<file path="src/rtl/clk_div_meter_pkg.sv">
// Shared types and defaults for the clock-ratio meter.
// State encoding plus default counter width and inactivity limit.
package clk_div_meter_pkg;

  typedef enum logic [1:0] {
    IDLE    = 2'd0,
    ARM     = 2'd1,
    MEASURE = 2'd2
  } state_e;

  localparam int DEF_CNT_W   = 32;
  localparam int DEF_TIMEOUT = 1048576;

endpackage

</file>
<file path="src/rtl/clk_edge_sync.sv">
// Two-flop synchroniser with a history flop; rise pulses for one clk cycle per input rising edge.
// Latency: two clk edges from first sample to rise; no backpressure.
module clk_edge_sync (
  input  logic clk,
  input  logic rstn,
  input  logic clk_in,
  output logic s2,
  output logic rise
);

  logic s1;
  logic s3;

  always_ff @(posedge clk) begin
    if (!rstn) begin
      s1 <= 1'b0;
      s2 <= 1'b0;
      s3 <= 1'b0;
    end else begin
      s1 <= clk_in;
      s2 <= s1;
      s3 <= s2;
    end
  end

  assign rise = s2 & ~s3;

endmodule

</file>
<file path="src/rtl/clk_div_meter.sv">
// Measures period and high time of a slow clock-like input in clk cycles, with lock and inactivity detection.
// Results register on the clk edge that consumes the rise; meas_valid is a one-cycle pulse, no backpressure.
module clk_div_meter
  import clk_div_meter_pkg::*;
#(
  parameter int CNT_W    = DEF_CNT_W,
  parameter int LOCK_CNT = 4,
  parameter int TOL      = 0,
  parameter int TIMEOUT  = DEF_TIMEOUT
) (
  input  logic             clk,
  input  logic             rstn,
  input  logic             meas_en,
  input  logic             clk_in,
  output logic [CNT_W-1:0] period,
  output logic [CNT_W-1:0] high_time,
  output logic             meas_valid,
  output logic             locked,
  output logic             timeout
);

  localparam int MW = $clog2(LOCK_CNT + 1);
  localparam logic [CNT_W-1:0] TO_V   = CNT_W'(TIMEOUT);
  localparam logic [CNT_W-1:0] TOL_V  = CNT_W'(TOL);
  localparam logic [MW-1:0]    LOCK_V = MW'(LOCK_CNT);

  logic s2;
  logic rise;

  clk_edge_sync u_sync (
    .clk    (clk),
    .rstn   (rstn),
    .clk_in (clk_in),
    .s2     (s2),
    .rise   (rise)
  );

  state_e           state_q, state_n;
  logic [CNT_W-1:0] cnt_q, cnt_n;
  logic [CNT_W-1:0] hcnt_q, hcnt_n;
  logic [MW-1:0]    match_q, match_n;
  logic             prev_vld_q, prev_vld_n;
  logic [CNT_W-1:0] period_n, high_n;
  logic             valid_n, locked_n, timeout_n;

  logic [CNT_W-1:0] diff;
  logic             is_match;
  logic [MW-1:0]    match_inc;

  // cnt_q is the candidate new period; compare it against the last reported one.
  assign diff      = (cnt_q >= period) ? (cnt_q - period) : (period - cnt_q);
  assign is_match  = prev_vld_q && (diff <= TOL_V);
  assign match_inc = (match_q == LOCK_V) ? match_q : match_q + 1'b1;

  always_ff @(posedge clk) begin
    if (!rstn) begin
      state_q    <= IDLE;
      cnt_q      <= '0;
      hcnt_q     <= '0;
      match_q    <= '0;
      prev_vld_q <= 1'b0;
      period     <= '0;
      high_time  <= '0;
      meas_valid <= 1'b0;
      locked     <= 1'b0;
      timeout    <= 1'b0;
    end else begin
      state_q    <= state_n;
      cnt_q      <= cnt_n;
      hcnt_q     <= hcnt_n;
      match_q    <= match_n;
      prev_vld_q <= prev_vld_n;
      period     <= period_n;
      high_time  <= high_n;
      meas_valid <= valid_n;
      locked     <= locked_n;
      timeout    <= timeout_n;
    end
  end

  always_comb begin
    state_n    = state_q;
    cnt_n      = cnt_q;
    hcnt_n     = hcnt_q;
    match_n    = match_q;
    prev_vld_n = prev_vld_q;
    period_n   = period;
    high_n     = high_time;
    valid_n    = 1'b0;
    locked_n   = locked;
    timeout_n  = timeout;

    if (!meas_en) begin
      state_n    = IDLE;
      cnt_n      = '0;
      hcnt_n     = '0;
      match_n    = '0;
      prev_vld_n = 1'b0;
      locked_n   = 1'b0;
      timeout_n  = 1'b0;
    end else begin
      unique case (state_q)
        IDLE: begin
          state_n    = ARM;
          cnt_n      = '0;
          hcnt_n     = '0;
          match_n    = '0;
          prev_vld_n = 1'b0;
          locked_n   = 1'b0;
          timeout_n  = 1'b0;
        end
        ARM: begin
          if (rise) begin
            state_n    = MEASURE;
            cnt_n      = CNT_W'(1);
            hcnt_n     = CNT_W'(1);
            prev_vld_n = 1'b0;
            timeout_n  = 1'b0;
          end else if (cnt_q == TO_V) begin
            cnt_n     = '0;
            match_n   = '0;
            locked_n  = 1'b0;
            timeout_n = 1'b1;
          end else begin
            cnt_n = cnt_q + 1'b1;
          end
        end
        MEASURE: begin
          if (rise) begin
            period_n   = cnt_q;
            high_n     = hcnt_q;
            valid_n    = 1'b1;
            cnt_n      = CNT_W'(1);
            hcnt_n     = CNT_W'(1);
            prev_vld_n = 1'b1;
            timeout_n  = 1'b0;
            if (is_match) begin
              match_n  = match_inc;
              locked_n = (match_inc == LOCK_V);
            end else begin
              match_n  = '0;
              locked_n = 1'b0;
            end
          end else if (cnt_q == TO_V) begin
            state_n    = ARM;
            cnt_n      = '0;
            hcnt_n     = '0;
            match_n    = '0;
            prev_vld_n = 1'b0;
            locked_n   = 1'b0;
            timeout_n  = 1'b1;
          end else begin
            cnt_n  = cnt_q + 1'b1;
            hcnt_n = hcnt_q + CNT_W'(s2);
          end
        end
        default: state_n = IDLE;
      endcase
    end
  end

endmodule
</file>
<file path="config.mk">
export PLATFORM = ihp-sg13g2
export DESIGN_NAME = clk_div_meter
export DESIGN_NICKNAME = d
export VERILOG_FILES = /design/src/rtl/clk_div_meter_pkg.sv /design/src/rtl/clk_edge_sync.sv /design/src/rtl/clk_div_meter.sv
export SDC_FILE = /design/constraint.sdc
export NUM_CORES = 1
export LEC_CHECK = 0
export BUFFER_PORTS_ARGS = -buffer_cell sg13g2_buf_2
export CAP_MARGIN = 5
export CORE_MARGIN = 18
export CORE_UTILIZATION = 45
export CTS_BUF_LIST = sg13g2_buf_8
export CTS_CLUSTER_SIZE = 5
export DETAILED_ROUTE_END_ITERATION = 7
export PLACE_DENSITY = 0.67
export SETUP_SLACK_MARGIN = 0.3
export SYNTH_ARGS = -nofsm -noshare
export SYNTH_HDL_FRONTEND = slang
export SYNTH_HIERARCHICAL = 1
export SYNTH_SLANG_ARGS = --single-unit
</file>
<file path="constraint.sdc">
create_clock -name clk -period 1.6 [get_ports clk]
set_clock_uncertainty 0.2 [all_clocks]
set_input_delay 0.08 -clock clk [delete_from_list [all_inputs] [get_ports clk]]
set_output_delay 0.08 -clock clk [all_outputs]
set_load 0.01 [all_outputs]
</file>
==> impl_metrics.env, run 1 <==
export IMPL_synthFlopType="dfrbpq_1"
export IMPL_grt_pass1_wl_um=40500
export IMPL_drt_iter0_markers=275
export IMPL_whs_ps=59.8
export IMPL_synth_seq_cells=140
export IMPL_final_max_slew_viol_count=0
export IMPL_core_area_um2=29100
export IMPL_r2r_start="cnt_q[26]$_SDFFE_PN0P_"
export IMPL_synth_cell_types=37
export IMPL_cts_made_buffers=49
export IMPL_startpoint="cnt_q[26]$_SDFFE_PN0P_"
export IMPL_vias_per_cell=5.13
export IMPL_io_pins=71
export IMPL_num_rows=45
export IMPL_nNetsFinal=1129
export IMPL_area_growth_pct=38.7
export IMPL_synth_area_leaders="dfrbpq_1 52%, mux2_1 8.2%, xor2_1 6.4%"
export IMPL_synth_top_area_share_pct=51.7
export IMPL_taps=0
export IMPL_cts_root_buf="buf_8"
export IMPL_postLayoutCoreUtil_pct=63.2
export IMPL_fmax_mhz=616
export IMPL_overflow=0
export IMPL_die_width_um=208
export IMPL_cts_buffer_depth=3
export IMPL_min_from="u_sync/s1$_SDFF_PN0_"
export IMPL_worst_slack_ps=-22.3
export IMPL_arrival_ps=1600
export IMPL_min_path_type="reg -> reg"
export IMPL_violations="max-fanout violations, negative setup slack"
export IMPL_synth_most_common_cell="dfrbpq_1"
export IMPL_synth_common_cells="140 x dfrbpq_1, 77 x nor2_1, 76 x and2_1, 60 x mux2_1, 59 x xor2_1"
export IMPL_clkSinkCount=140
export IMPL_routed_via_count=5818
export IMPL_synthesis_instances=739
export IMPL_slew_headroom_pct=91.8
export IMPL_routedWlPerCell_um=22.8
export IMPL_worstPathMaxFanout=3
export IMPL_first_global_vias=6188
export IMPL_dp_hpwl_um=18600
export IMPL_ys_seq_area_share_pct=51.7
export IMPL_avgSynthCellArea_um2=18.0
export IMPL_ir_worst_vdd_v=0.0106
export IMPL_drc=0
export IMPL_synthesis_area_um2=13300
export IMPL_maxCapViolCount=0
export IMPL_dr_pass1_iters=4
export IMPL_critPathKind="reg -> reg"
export IMPL_tightest_slew_ps=206
export IMPL_status="finished, violations left"
export IMPL_rsz0062_at_grt="yes"
export IMPL_routabilityCongestion=0.491
export IMPL_finalSetupViolations=5
export IMPL_end_kind="register"
export IMPL_yosysTopAreaCell="dfrbpq_1"
export IMPL_yosysWarnings=4
export IMPL_drv_fanout=1
export IMPL_io_buffer_count=70
export IMPL_dr_wl_metal3_um=10200
export IMPL_antenna_found_initial=0
export IMPL_grt_start_max_net_pins=17
export IMPL_cts_htree_levels=5
export IMPL_post_route_min_period_ps=1620
export IMPL_fill_cells=1472
export IMPL_required_ps=1580
export IMPL_fin_tns_setup_ps=-40.3
export IMPL_min_period_over_period_pct=101
export IMPL_cts_tree="built"
export IMPL_power_density_nw_per_um2=451
export IMPL_die_area_um2=43200
export IMPL_gr_usage_all_layers_pct=8.09
export IMPL_hold_viol_final=0
export IMPL_critPathLaunchType="register"
export IMPL_wl_metal4_um=557
export IMPL_postRouteAntennaNets=0
export IMPL_leakage_uw=0.803
export IMPL_multi_input_area_um2=5980
export IMPL_die_y_um=208
export IMPL_final_seq_area_um2=6900
export IMPL_drt_total_wl_um=25900
export IMPL_path_clk_slew_ps=30
export IMPL_layout_drive_gt1_share_pct=26.8
export IMPL_drt_metal2_wl_um=15200
export IMPL_start_util_pct=45.6
export IMPL_clkLatencyLatePin_ps=300
export IMPL_diodes=0
-- metal layers --
layer,track usage [%],part of all wire (%),vias up
Metal1,-,-,3208
Metal2,21.1,59,2531
Metal3,12.2,39,79
Metal4,0.0826,2.2,0
Metal5,0,0,-
-- worst paths after layout --
check,endpoint,slack (ps),depth (start not counted)
worst max-delay path,prev_vld_q$_SDFFE_PN0P_,-20,9
worst max register to register,prev_vld_q$_SDFFE_PN0P_,-20,9
worst min-delay path,u_sync/s2$_SDFF_PN0_,60,1
worst min register to register,u_sync/s2$_SDFF_PN0_,60,1
-- registers in the layout, indices dropped and copies added (netlist names) --
signal and count:
hcnt_q 32, match_q 3, state_q 2, u_sync/s3 1, locked 1, prev_vld_q 1, cnt_q 32, u_sync/s2 1
meas_valid 1, timeout 1, period 32, high_time 32, u_sync/s1 1
-- placed cells by master (no fill, tap or decap), drive strengths merged, types with 6 or more instances in the layout --
master	instances
a21oi	13
nand4	23
a22oi	7
dfrbpq	140
nor4	22
nand3	22
inv	42
xor2	59
nor2b	9
nand2b	7
buf	305
mux2	61
xnor2	24
and2	76
a221oi	6
nand2	47
tiehi	140
o21ai	16
nor2	79
nor3	16
-- what timing repair did --
item | 4_1_cts | 5_1_grt
endpoints found under the setup margin | 135 | 137
hold endpoints to repair | 23 | 0
cloned | 0 | 0
gates resized for setup | 102 | 80
setup buffers | 37 | 11
hold buffers | 5 | 0
pin swaps | 35 | 48
-- layout make-up --
type / instances / share of cell area, %
tie cells: 140 / 5.52
clock inverters: 12 / 0.355
inverters: 30 / 0.906
multi-input cells: 503 / 32.4
repair buffers: 261 / 17.0
flip-flops and latches: 140 / 37.5
clock buffers: 49 / 6.27
-- through the flow --
stage	power [uW]	cell area (um^2)	cells	setup slack, ps
6_report	8310	18400	1135	-22.3
5_1_grt	8520	18400	1135	-85.4
4_1_cts	8310	17800	1124	55.7
3_5_place_dp	4900	15500	1021	-113
3_3_place_gp	4900	15500	1021	-113
2_1_floorplan	4880	14800	877	52.1
-- worst max-delay path, cell delays in order, from the launching register on --
cell      delay, ps
dfrbpq_2        200
buf_8            80
nor4_2          160
nand4_1         170
nor3_2          160
nor3_2           70
o21ai_1         170
buf_2           160
buf_1            80
o21ai_1          50
-- report_power, final --
part | switching (uW) | internal (uW)
Clock | 1150 | 2260
Combinational | 96.8 | 47.7
Sequential | 3.36 | 4750
-- logic make-up after synthesis --
family                 count (synthesis)  share of synthesized area (%)
XOR/XNOR                              83                           9.07
AO/OA/AOI/OAI                         43                           3.30
other                                  2                          0.109
multiplexers                          61                           8.35
AND/OR/NAND/NOR                      316                           21.3
flip-flops                           140                           51.7
buffers and inverters                 94                           6.18
Note: power is estimated with default switching activity, not from simulation.
==> inputs of run 2 (changes only) <==
--- a/config.mk
+++ b/config.mk
@@ -16,5 +16,4 @@
 export SETUP_SLACK_MARGIN = 0.3
 export SYNTH_ARGS = -nofsm -noshare
 export SYNTH_HDL_FRONTEND = slang
-export SYNTH_HIERARCHICAL = 1
 export SYNTH_SLANG_ARGS = --single-unit
==> impl_metrics.env, run 2 <==
export IMPL_status="finished, violations left"
export IMPL_violations="max-fanout violations"
export IMPL_required_ps=1580
export IMPL_synth_seq_cells=140
export IMPL_vias_per_cell=5.06
export IMPL_r2r_setup_slack_ps=9
export IMPL_postLayoutCoreUtil_pct=62.0
export IMPL_slowest_delay_ps=230
export IMPL_num_rows=45
export IMPL_whs_ps=43.2
export IMPL_hold_viol_final=0
export IMPL_cp_cell_sequence="buf_2 > buf_8 > nand4_1 > nor4_2 > and4_1 > nand3_1 > xor2_1 > nor2_1"
export IMPL_clkLatencyLatePin_ps=300
export IMPL_avgSynthCellArea_um2=19.1
export IMPL_synth_most_common_cell="dfrbpq_1"
export IMPL_nNetsFinal=1116
export IMPL_clkSinkCount=140
export IMPL_area_growth_pct=33.9
export IMPL_fmax_mhz=628
export IMPL_tightest_slew_ps=250
export IMPL_synth_compound_area_share_pct=2.45
export IMPL_power_density_nw_per_um2=452
export IMPL_dr_max_layer_used="Metal4"
export IMPL_synth_cell_types=35
export IMPL_leakage_uw=0.837
export IMPL_dr_pass1_iters=4
export IMPL_cts_root_buf="buf_8"
export IMPL_critPathKind="reg -> reg"
export IMPL_synthSimpleGateAreaFrac_pct=21.5
export IMPL_routedWlPerCell_um=22.7
export IMPL_r2r_start="cnt_q[7]$_SDFFE_PN0P_"
export IMPL_synth_common_cells="140 x dfrbpq_1, 76 x and2_1, 64 x xor2_1, 58 x mux2_1, 57 x nor2_1"
export IMPL_end_kind="register"
export IMPL_core_area_um2=29600
export IMPL_start_util_pct=46.3
export IMPL_drc=0
export IMPL_io_pins=71
export IMPL_fill_cells=1489
export IMPL_final_common_cell="tiehi"
export IMPL_die_y_um=211
export IMPL_startpoint="cnt_q[7]$_SDFFE_PN0P_"
export IMPL_dp_cells=1006
export IMPL_post_synth_xor_area_fraction_pct=9.83
export IMPL_io_buffer_count=70
export IMPL_synthFlopType="dfrbpq_1"
export IMPL_mostFrequentLayoutCells="140 x tiehi, 126 x buf_1, 121 x dfrbpq_1, 100 x buf_2, 73 x and2_1"
export IMPL_wl_metal4_um=430
export IMPL_cts_htree_levels=5
export IMPL_yosysWarnings=1
export IMPL_instances_no_fill=1123
export IMPL_grt_pass1_wl_um=38600
export IMPL_min_from="meas_en"
export IMPL_drt_total_wl_um=25500
export IMPL_synthMuxAreaShare_pct=7.81
export IMPL_critPathLaunchType="register"
export IMPL_maxCapViolCount=0
export IMPL_routed_via_count=5682
export IMPL_diodes=0
export IMPL_finalSetupViolations=0
export IMPL_gr_usage_all_layers_pct=7.53
export IMPL_layout_drive_gt1_share_pct=28.2
export IMPL_worstPathMaxFanout=4
export IMPL_routabilityCongestion=0.482
export IMPL_drt_iter0_markers=291
export IMPL_r2r_cells=8
export IMPL_first_global_vias=5887
export IMPL_synth_top_area_share_pct=50.0
export IMPL_path_clk_slew_ps=20
export IMPL_dp_hpwl_um=18500
export IMPL_drv_fanout=1
export IMPL_ir_worst_vdd_v=0.00836
export IMPL_post_route_min_period_ps=1590
export IMPL_die_area_um2=44400
export IMPL_yosysTopAreaCell="dfrbpq_1"
export IMPL_cts_tree="built"
export IMPL_final_max_slew_viol_count=0
export IMPL_ys_seq_area_share_pct=50.0
export IMPL_min_period_over_period_pct=99.5
export IMPL_antenna_found_initial=0
export IMPL_rsz0062_at_grt="yes"
export IMPL_synthesis_instances=720
export IMPL_worstReg2RegEnd="cnt_q[31]$_SDFFE_PN0P_"
export IMPL_cts_made_buffers=49
export IMPL_overflow=0
export IMPL_slew_headroom_pct=90.0
export IMPL_cts_buffer_depth=3
export IMPL_cpMaxStageDelayCell="and4_1"
export IMPL_worstSetupEndpoint="cnt_q[31]$_SDFFE_PN0P_"
export IMPL_postRouteAntennaNets=0
export IMPL_taps=0
export IMPL_die_width_um=211
export IMPL_synth_comb_area_leader="simple AND/OR/NAND/NOR gates"
export IMPL_drt_metal2_wl_um=14800
export IMPL_arrival_ps=1570
export IMPL_synth_area_leaders="dfrbpq_1 50%, mux2_1 7.7%, xor2_1 6.8%"
export IMPL_dr_wl_metal3_um=10300
export IMPL_grt_start_max_net_pins=17
export IMPL_min_path_type="in -> reg"
export IMPL_synthesis_area_um2=13700
==> run 2: worst max-delay path: cells and delay by family (launching register included) <==
| family | cells | cell delay (ps) |
|---|---|---|
| buffers and inverters | 2 | 160 |
| DFF | 1 | 200 |
| and+or+nand+nor | 5 | 770 |
| xor gates and xnor gates | 1 | 140 |
==> run 2: power by group <==
group	total, uW	switching, uW	internal [uW]
clock network	3420	1160	2260
registers	4750	3.64	4750
logic	142	95.4	47.0
==> run 2: logic make-up (layout without fill, tap and decap cells) <==
family / Yosys count / after routing
flip-flops: 140 / 140
AND/OR/NAND/NOR: 311 / 311
buffers and inverters: 81 / 345
other: 1 / 140
XOR/XNOR: 93 / 93
multiplexers: 59 / 59
AO/OA/AOI/OAI: 35 / 35
==> run 2: stage by stage <==
stage	instance area (um^2)	TNS [ps]	setup slack [ps]	power, uW
6_report	18400	0	8.79	8310
2_1_floorplan	15000	0	104	4880
4_1_cts	17500	0	2.14	8350
3_3_place_gp	15700	-1710	-189	4910
5_1_grt	18400	-2470	-105	8540
3_5_place_dp	15700	-2380	-176	4910
==> run 2: how the worst min path moves through the flow <==
stage | cells after the start | end
2_1_floorplan | 1 | u_sync.s1$_SDFF_PN0_
3_3_place_gp | 2 | u_sync.s1$_SDFF_PN0_
3_5_place_dp | 2 | u_sync.s1$_SDFF_PN0_
4_1_cts | 5 | period[0]$_SDFFE_PN0P_
5_1_grt | 6 | meas_valid$_SDFF_PN0_
6_report | 6 | meas_valid$_SDFF_PN0_
==> run 2: area by class of cell <==
class	count	area, um^2	area share, %
flip-flops and latches	140	6890	37.5
multi-input cells	498	6050	32.9
tie cells	140	1020	5.53
clock buffers	49	1160	6.29
clock inverters	13	70.8	0.385
inverters	14	78.0	0.424
repair buffers	269	3120	17.0
==> run 2: metal layers <==
layer,GRT usage [%],vias up
Metal3,11.4,67
Metal2,19.6,2470
Metal4,0,0
Metal5,0,-
Metal1,-,3145
==> run 2: what timing repair did <==
item,4_1_cts,5_1_grt
endpoints found under the hold margin,18,0
setup buffers,16,35
pin swaps,41,51
hold buffers,4,0
resized for setup,71,80
endpoints found under the setup margin,128,131
==> inputs of run 3 (changes only) <==
--- a/config.mk
+++ b/config.mk
@@ -5,14 +5,18 @@
 export SDC_FILE = /design/constraint.sdc
 export NUM_CORES = 1
 export LEC_CHECK = 0
+export ABC_AREA = 1
 export BUFFER_PORTS_ARGS = -buffer_cell sg13g2_buf_2
 export CAP_MARGIN = 5
+export CELL_PAD_IN_SITES_DETAIL_PLACEMENT = 1
+export CELL_PAD_IN_SITES_GLOBAL_PLACEMENT = 1
 export CORE_MARGIN = 18
-export CORE_UTILIZATION = 45
+export CORE_UTILIZATION = 43
 export CTS_BUF_LIST = sg13g2_buf_8
 export CTS_CLUSTER_SIZE = 5
 export DETAILED_ROUTE_END_ITERATION = 7
-export PLACE_DENSITY = 0.67
+export GPL_ROUTABILITY_DRIVEN = 0
+export PLACE_DENSITY_LB_ADDON = 0.1
 export SETUP_SLACK_MARGIN = 0.3
 export SYNTH_ARGS = -nofsm -noshare
 export SYNTH_HDL_FRONTEND = slang
==> impl_metrics.env, run 3 <==
export IMPL_status="finished, violations left"
export IMPL_violations="max-fanout violations, negative setup slack"
export IMPL_synth_seq_cells=140
export IMPL_end_kind="register"
export IMPL_num_rows=45
export IMPL_routed_via_count=9171
export IMPL_postLayoutCoreUtil_pct=71.7
export IMPL_required_ps=1590
export IMPL_fill_cells=1943
export IMPL_final_common_cell="buf_1"
export IMPL_antenna_found_initial=0
export IMPL_cp_cell_sequence="nand2_2 > nor2b_1 > nand3_1 > nor3_2 > nand4_1 > buf_2 > nor3_2 > nand4_1 > nor3_2 > nand3_1 > nand2_1 > nor2_2"
export IMPL_overflow=0
export IMPL_p_total_uw=8610
export IMPL_critPathLaunchType="register"
export IMPL_synth_top_area_share_pct=52.5
export IMPL_clkSinkCount=140
export IMPL_drt_total_wl_um=51100
export IMPL_synth_area_leaders="dfrbpq_1 52%, a21oi_1 6.9%, inv_1 6.7%"
export IMPL_avgSynthCellArea_um2=14.8
export IMPL_tightest_slew_ps=262
export IMPL_start_util_pct=44.2
export IMPL_rsz0062_at_grt="yes"
export IMPL_post_route_min_period_ps=2140
export IMPL_synthesis_instances=882
export IMPL_area_growth_pct=62.1
export IMPL_drt_iter0_markers=977
export IMPL_path_clk_slew_ps=30
export IMPL_hold_viol_final=0
export IMPL_die_area_um2=44200
export IMPL_taps=0
export IMPL_first_global_vias=8270
export IMPL_grt_pass1_wl_um=60600
export IMPL_min_path_type="reg -> reg"
export IMPL_maxCapViolCount=0
export IMPL_core_area_um2=29600
export IMPL_min_period_over_period_pct=134
export IMPL_layout_drive_gt1_share_pct=31.8
export IMPL_slowest_delay_ps=240
export IMPL_drc=0
export IMPL_worst_slack_ps=-540
export IMPL_synthesis_area_um2=13100
export IMPL_diodes=0
export IMPL_die_width_um=210
export IMPL_cts_root_buf="buf_8"
export IMPL_drv_fanout=1
export IMPL_wl_metal4_um=4780
export IMPL_power_density_nw_per_um2=406
export IMPL_dp_hpwl_um=24700
export IMPL_synth_cell_types=33
export IMPL_vias_per_cell=6.31
export IMPL_dr_pass1_iters=5
export IMPL_postRouteAntennaNets=0
export IMPL_drt_metal2_wl_um=26800
export IMPL_io_pins=71
export IMPL_cts_buffer_depth=3
export IMPL_critPathKind="reg -> reg"
export IMPL_finalSetupViolations=134
export IMPL_nNetsFinal=1448
export IMPL_yosysWarnings=1
export IMPL_cp_common_cell="nor3_2"
export IMPL_cts_tree="built"
export IMPL_gr_usage_all_layers_pct=11.9
export IMPL_final_max_slew_viol_count=0
export IMPL_synth_most_common_cell="inv_1"
export IMPL_routedWlPerCell_um=35.1
export IMPL_dr_wl_metal3_um=19400
export IMPL_worstPathMaxFanout=4
export IMPL_cts_made_buffers=49
export IMPL_cpMaxStageDelayCell="dfrbpq_2"
export IMPL_cts_htree_levels=5
export IMPL_leakage_uw=0.505
export IMPL_fmax_mhz=467
export IMPL_slew_headroom_pct=89.5
export IMPL_die_y_um=210
export IMPL_arrival_ps=2130
export IMPL_yosysTopAreaCell="dfrbpq_1"
export IMPL_io_buffer_count=70
export IMPL_ir_worst_vdd_v=0.00762
export IMPL_synth_common_cells="160 x inv_1, 140 x dfrbpq_1, 99 x a21oi_1, 96 x nor2_1, 84 x o21ai_1"
export IMPL_mostFrequentLayoutCells="198 x buf_1, 149 x inv_1, 140 x tiehi, 127 x buf_2, 122 x dfrbpq_1"
export IMPL_ys_seq_area_share_pct=52.5
export IMPL_synthFlopType="dfrbpq_1"
export IMPL_grt_start_max_net_pins=17
export IMPL_clkLatencyLatePin_ps=320
-- run 3: changes by cell type after synthesis, sizes merged, moves of 25 or more --
cell and change:
a21oi +83, inv +148, o21ai +71, buf -25
mux2 -59, nor3 +50, and2 -72, xor2 -58
-- run 3: final timing paths --
path | to | slack (ps) | start | cells after the start
setup / recovery | hcnt_q[20]$_SDFFE_PN0P_ | -540 | u_sync.s2$_SDFF_PN0_ | 12
hold / removal | u_sync.s2$_SDFF_PN0_ | 60 | u_sync.s1$_SDFF_PN0_ | 2
setup reg to reg | hcnt_q[20]$_SDFFE_PN0P_ | -540 | u_sync.s2$_SDFF_PN0_ | 12
hold reg to reg | u_sync.s2$_SDFF_PN0_ | 60 | u_sync.s1$_SDFF_PN0_ | 2
-- run 3: through the flow --
step	cell area [um^2]	TNS [ps]	setup WS (ps)	hold WS, ps	std cells
after CTS	19800	-5290	-203	55.7	1405
final	21200	-28010	-540	56.8	1454
after global placement	16300	-3750	-213	30.9	1278
after detailed placement	16300	-5350	-236	32.1	1278
after global routing	21200	-38360	-664	83.9	1454
after floorplan	14400	-349	-79.2	-36.9	1021
-- run 3: cell families after synthesis --
family | synth area share, %
AND/OR/NAND/NOR | 21.4
buffers and inverters | 9.65
flip-flops | 52.5
AO/OA/AOI/OAI | 14.2
other | 0.0555
XOR/XNOR | 2.22
-- run 3: what timing repair did --
action / CTS / global route
gates resized for setup: 233 / 133
setup endpoints to repair: 135 / 136
pin swaps: 77 / 75
endpoints found under the hold margin: 24 / 0
hold buffers: 4 / 0
setup buffers: 62 / 49
-- run 3: cell type report --
| cell class | instances | area, um^2 | area share [%] |
|---|---|---|---|
| sequential | 140 | 6890 | 32.5 |
| clock inverter | 12 | 65.3 | 0.308 |
| tie | 140 | 1020 | 4.79 |
| multi-input combinational | 537 | 5730 | 27.0 |
| clock buffer | 49 | 1160 | 5.45 |
| inverter | 162 | 967 | 4.56 |
| timing repair buffer | 414 | 5370 | 25.3 |
-- run 3: report_power, final --
part,switching (uW),internal [uW]
Combinational,171,85.5
Sequential,5.48,4750
Clock,1330,2260
Total,1510,7100
-- run 3: per-layer routing --
layer | track usage (%) | vias to the layer above | share of wire, %
Metal2 | 31.5 | 4538 | 53
Metal3 | 17.5 | 607 | 38
Metal4 | 0.369 | 19 | 9.4
Metal5 | 0 | - | 0.12
Metal1 | - | 4007 | -
-- run 3: worst max-delay path: cells and delay by family, from the launching register on --
kind / cells / cell delay (ps)
buffers and inverters: 1 / 120
flip-flops: 1 / 240
AND/OR/NAND/NOR: 11 / 1460
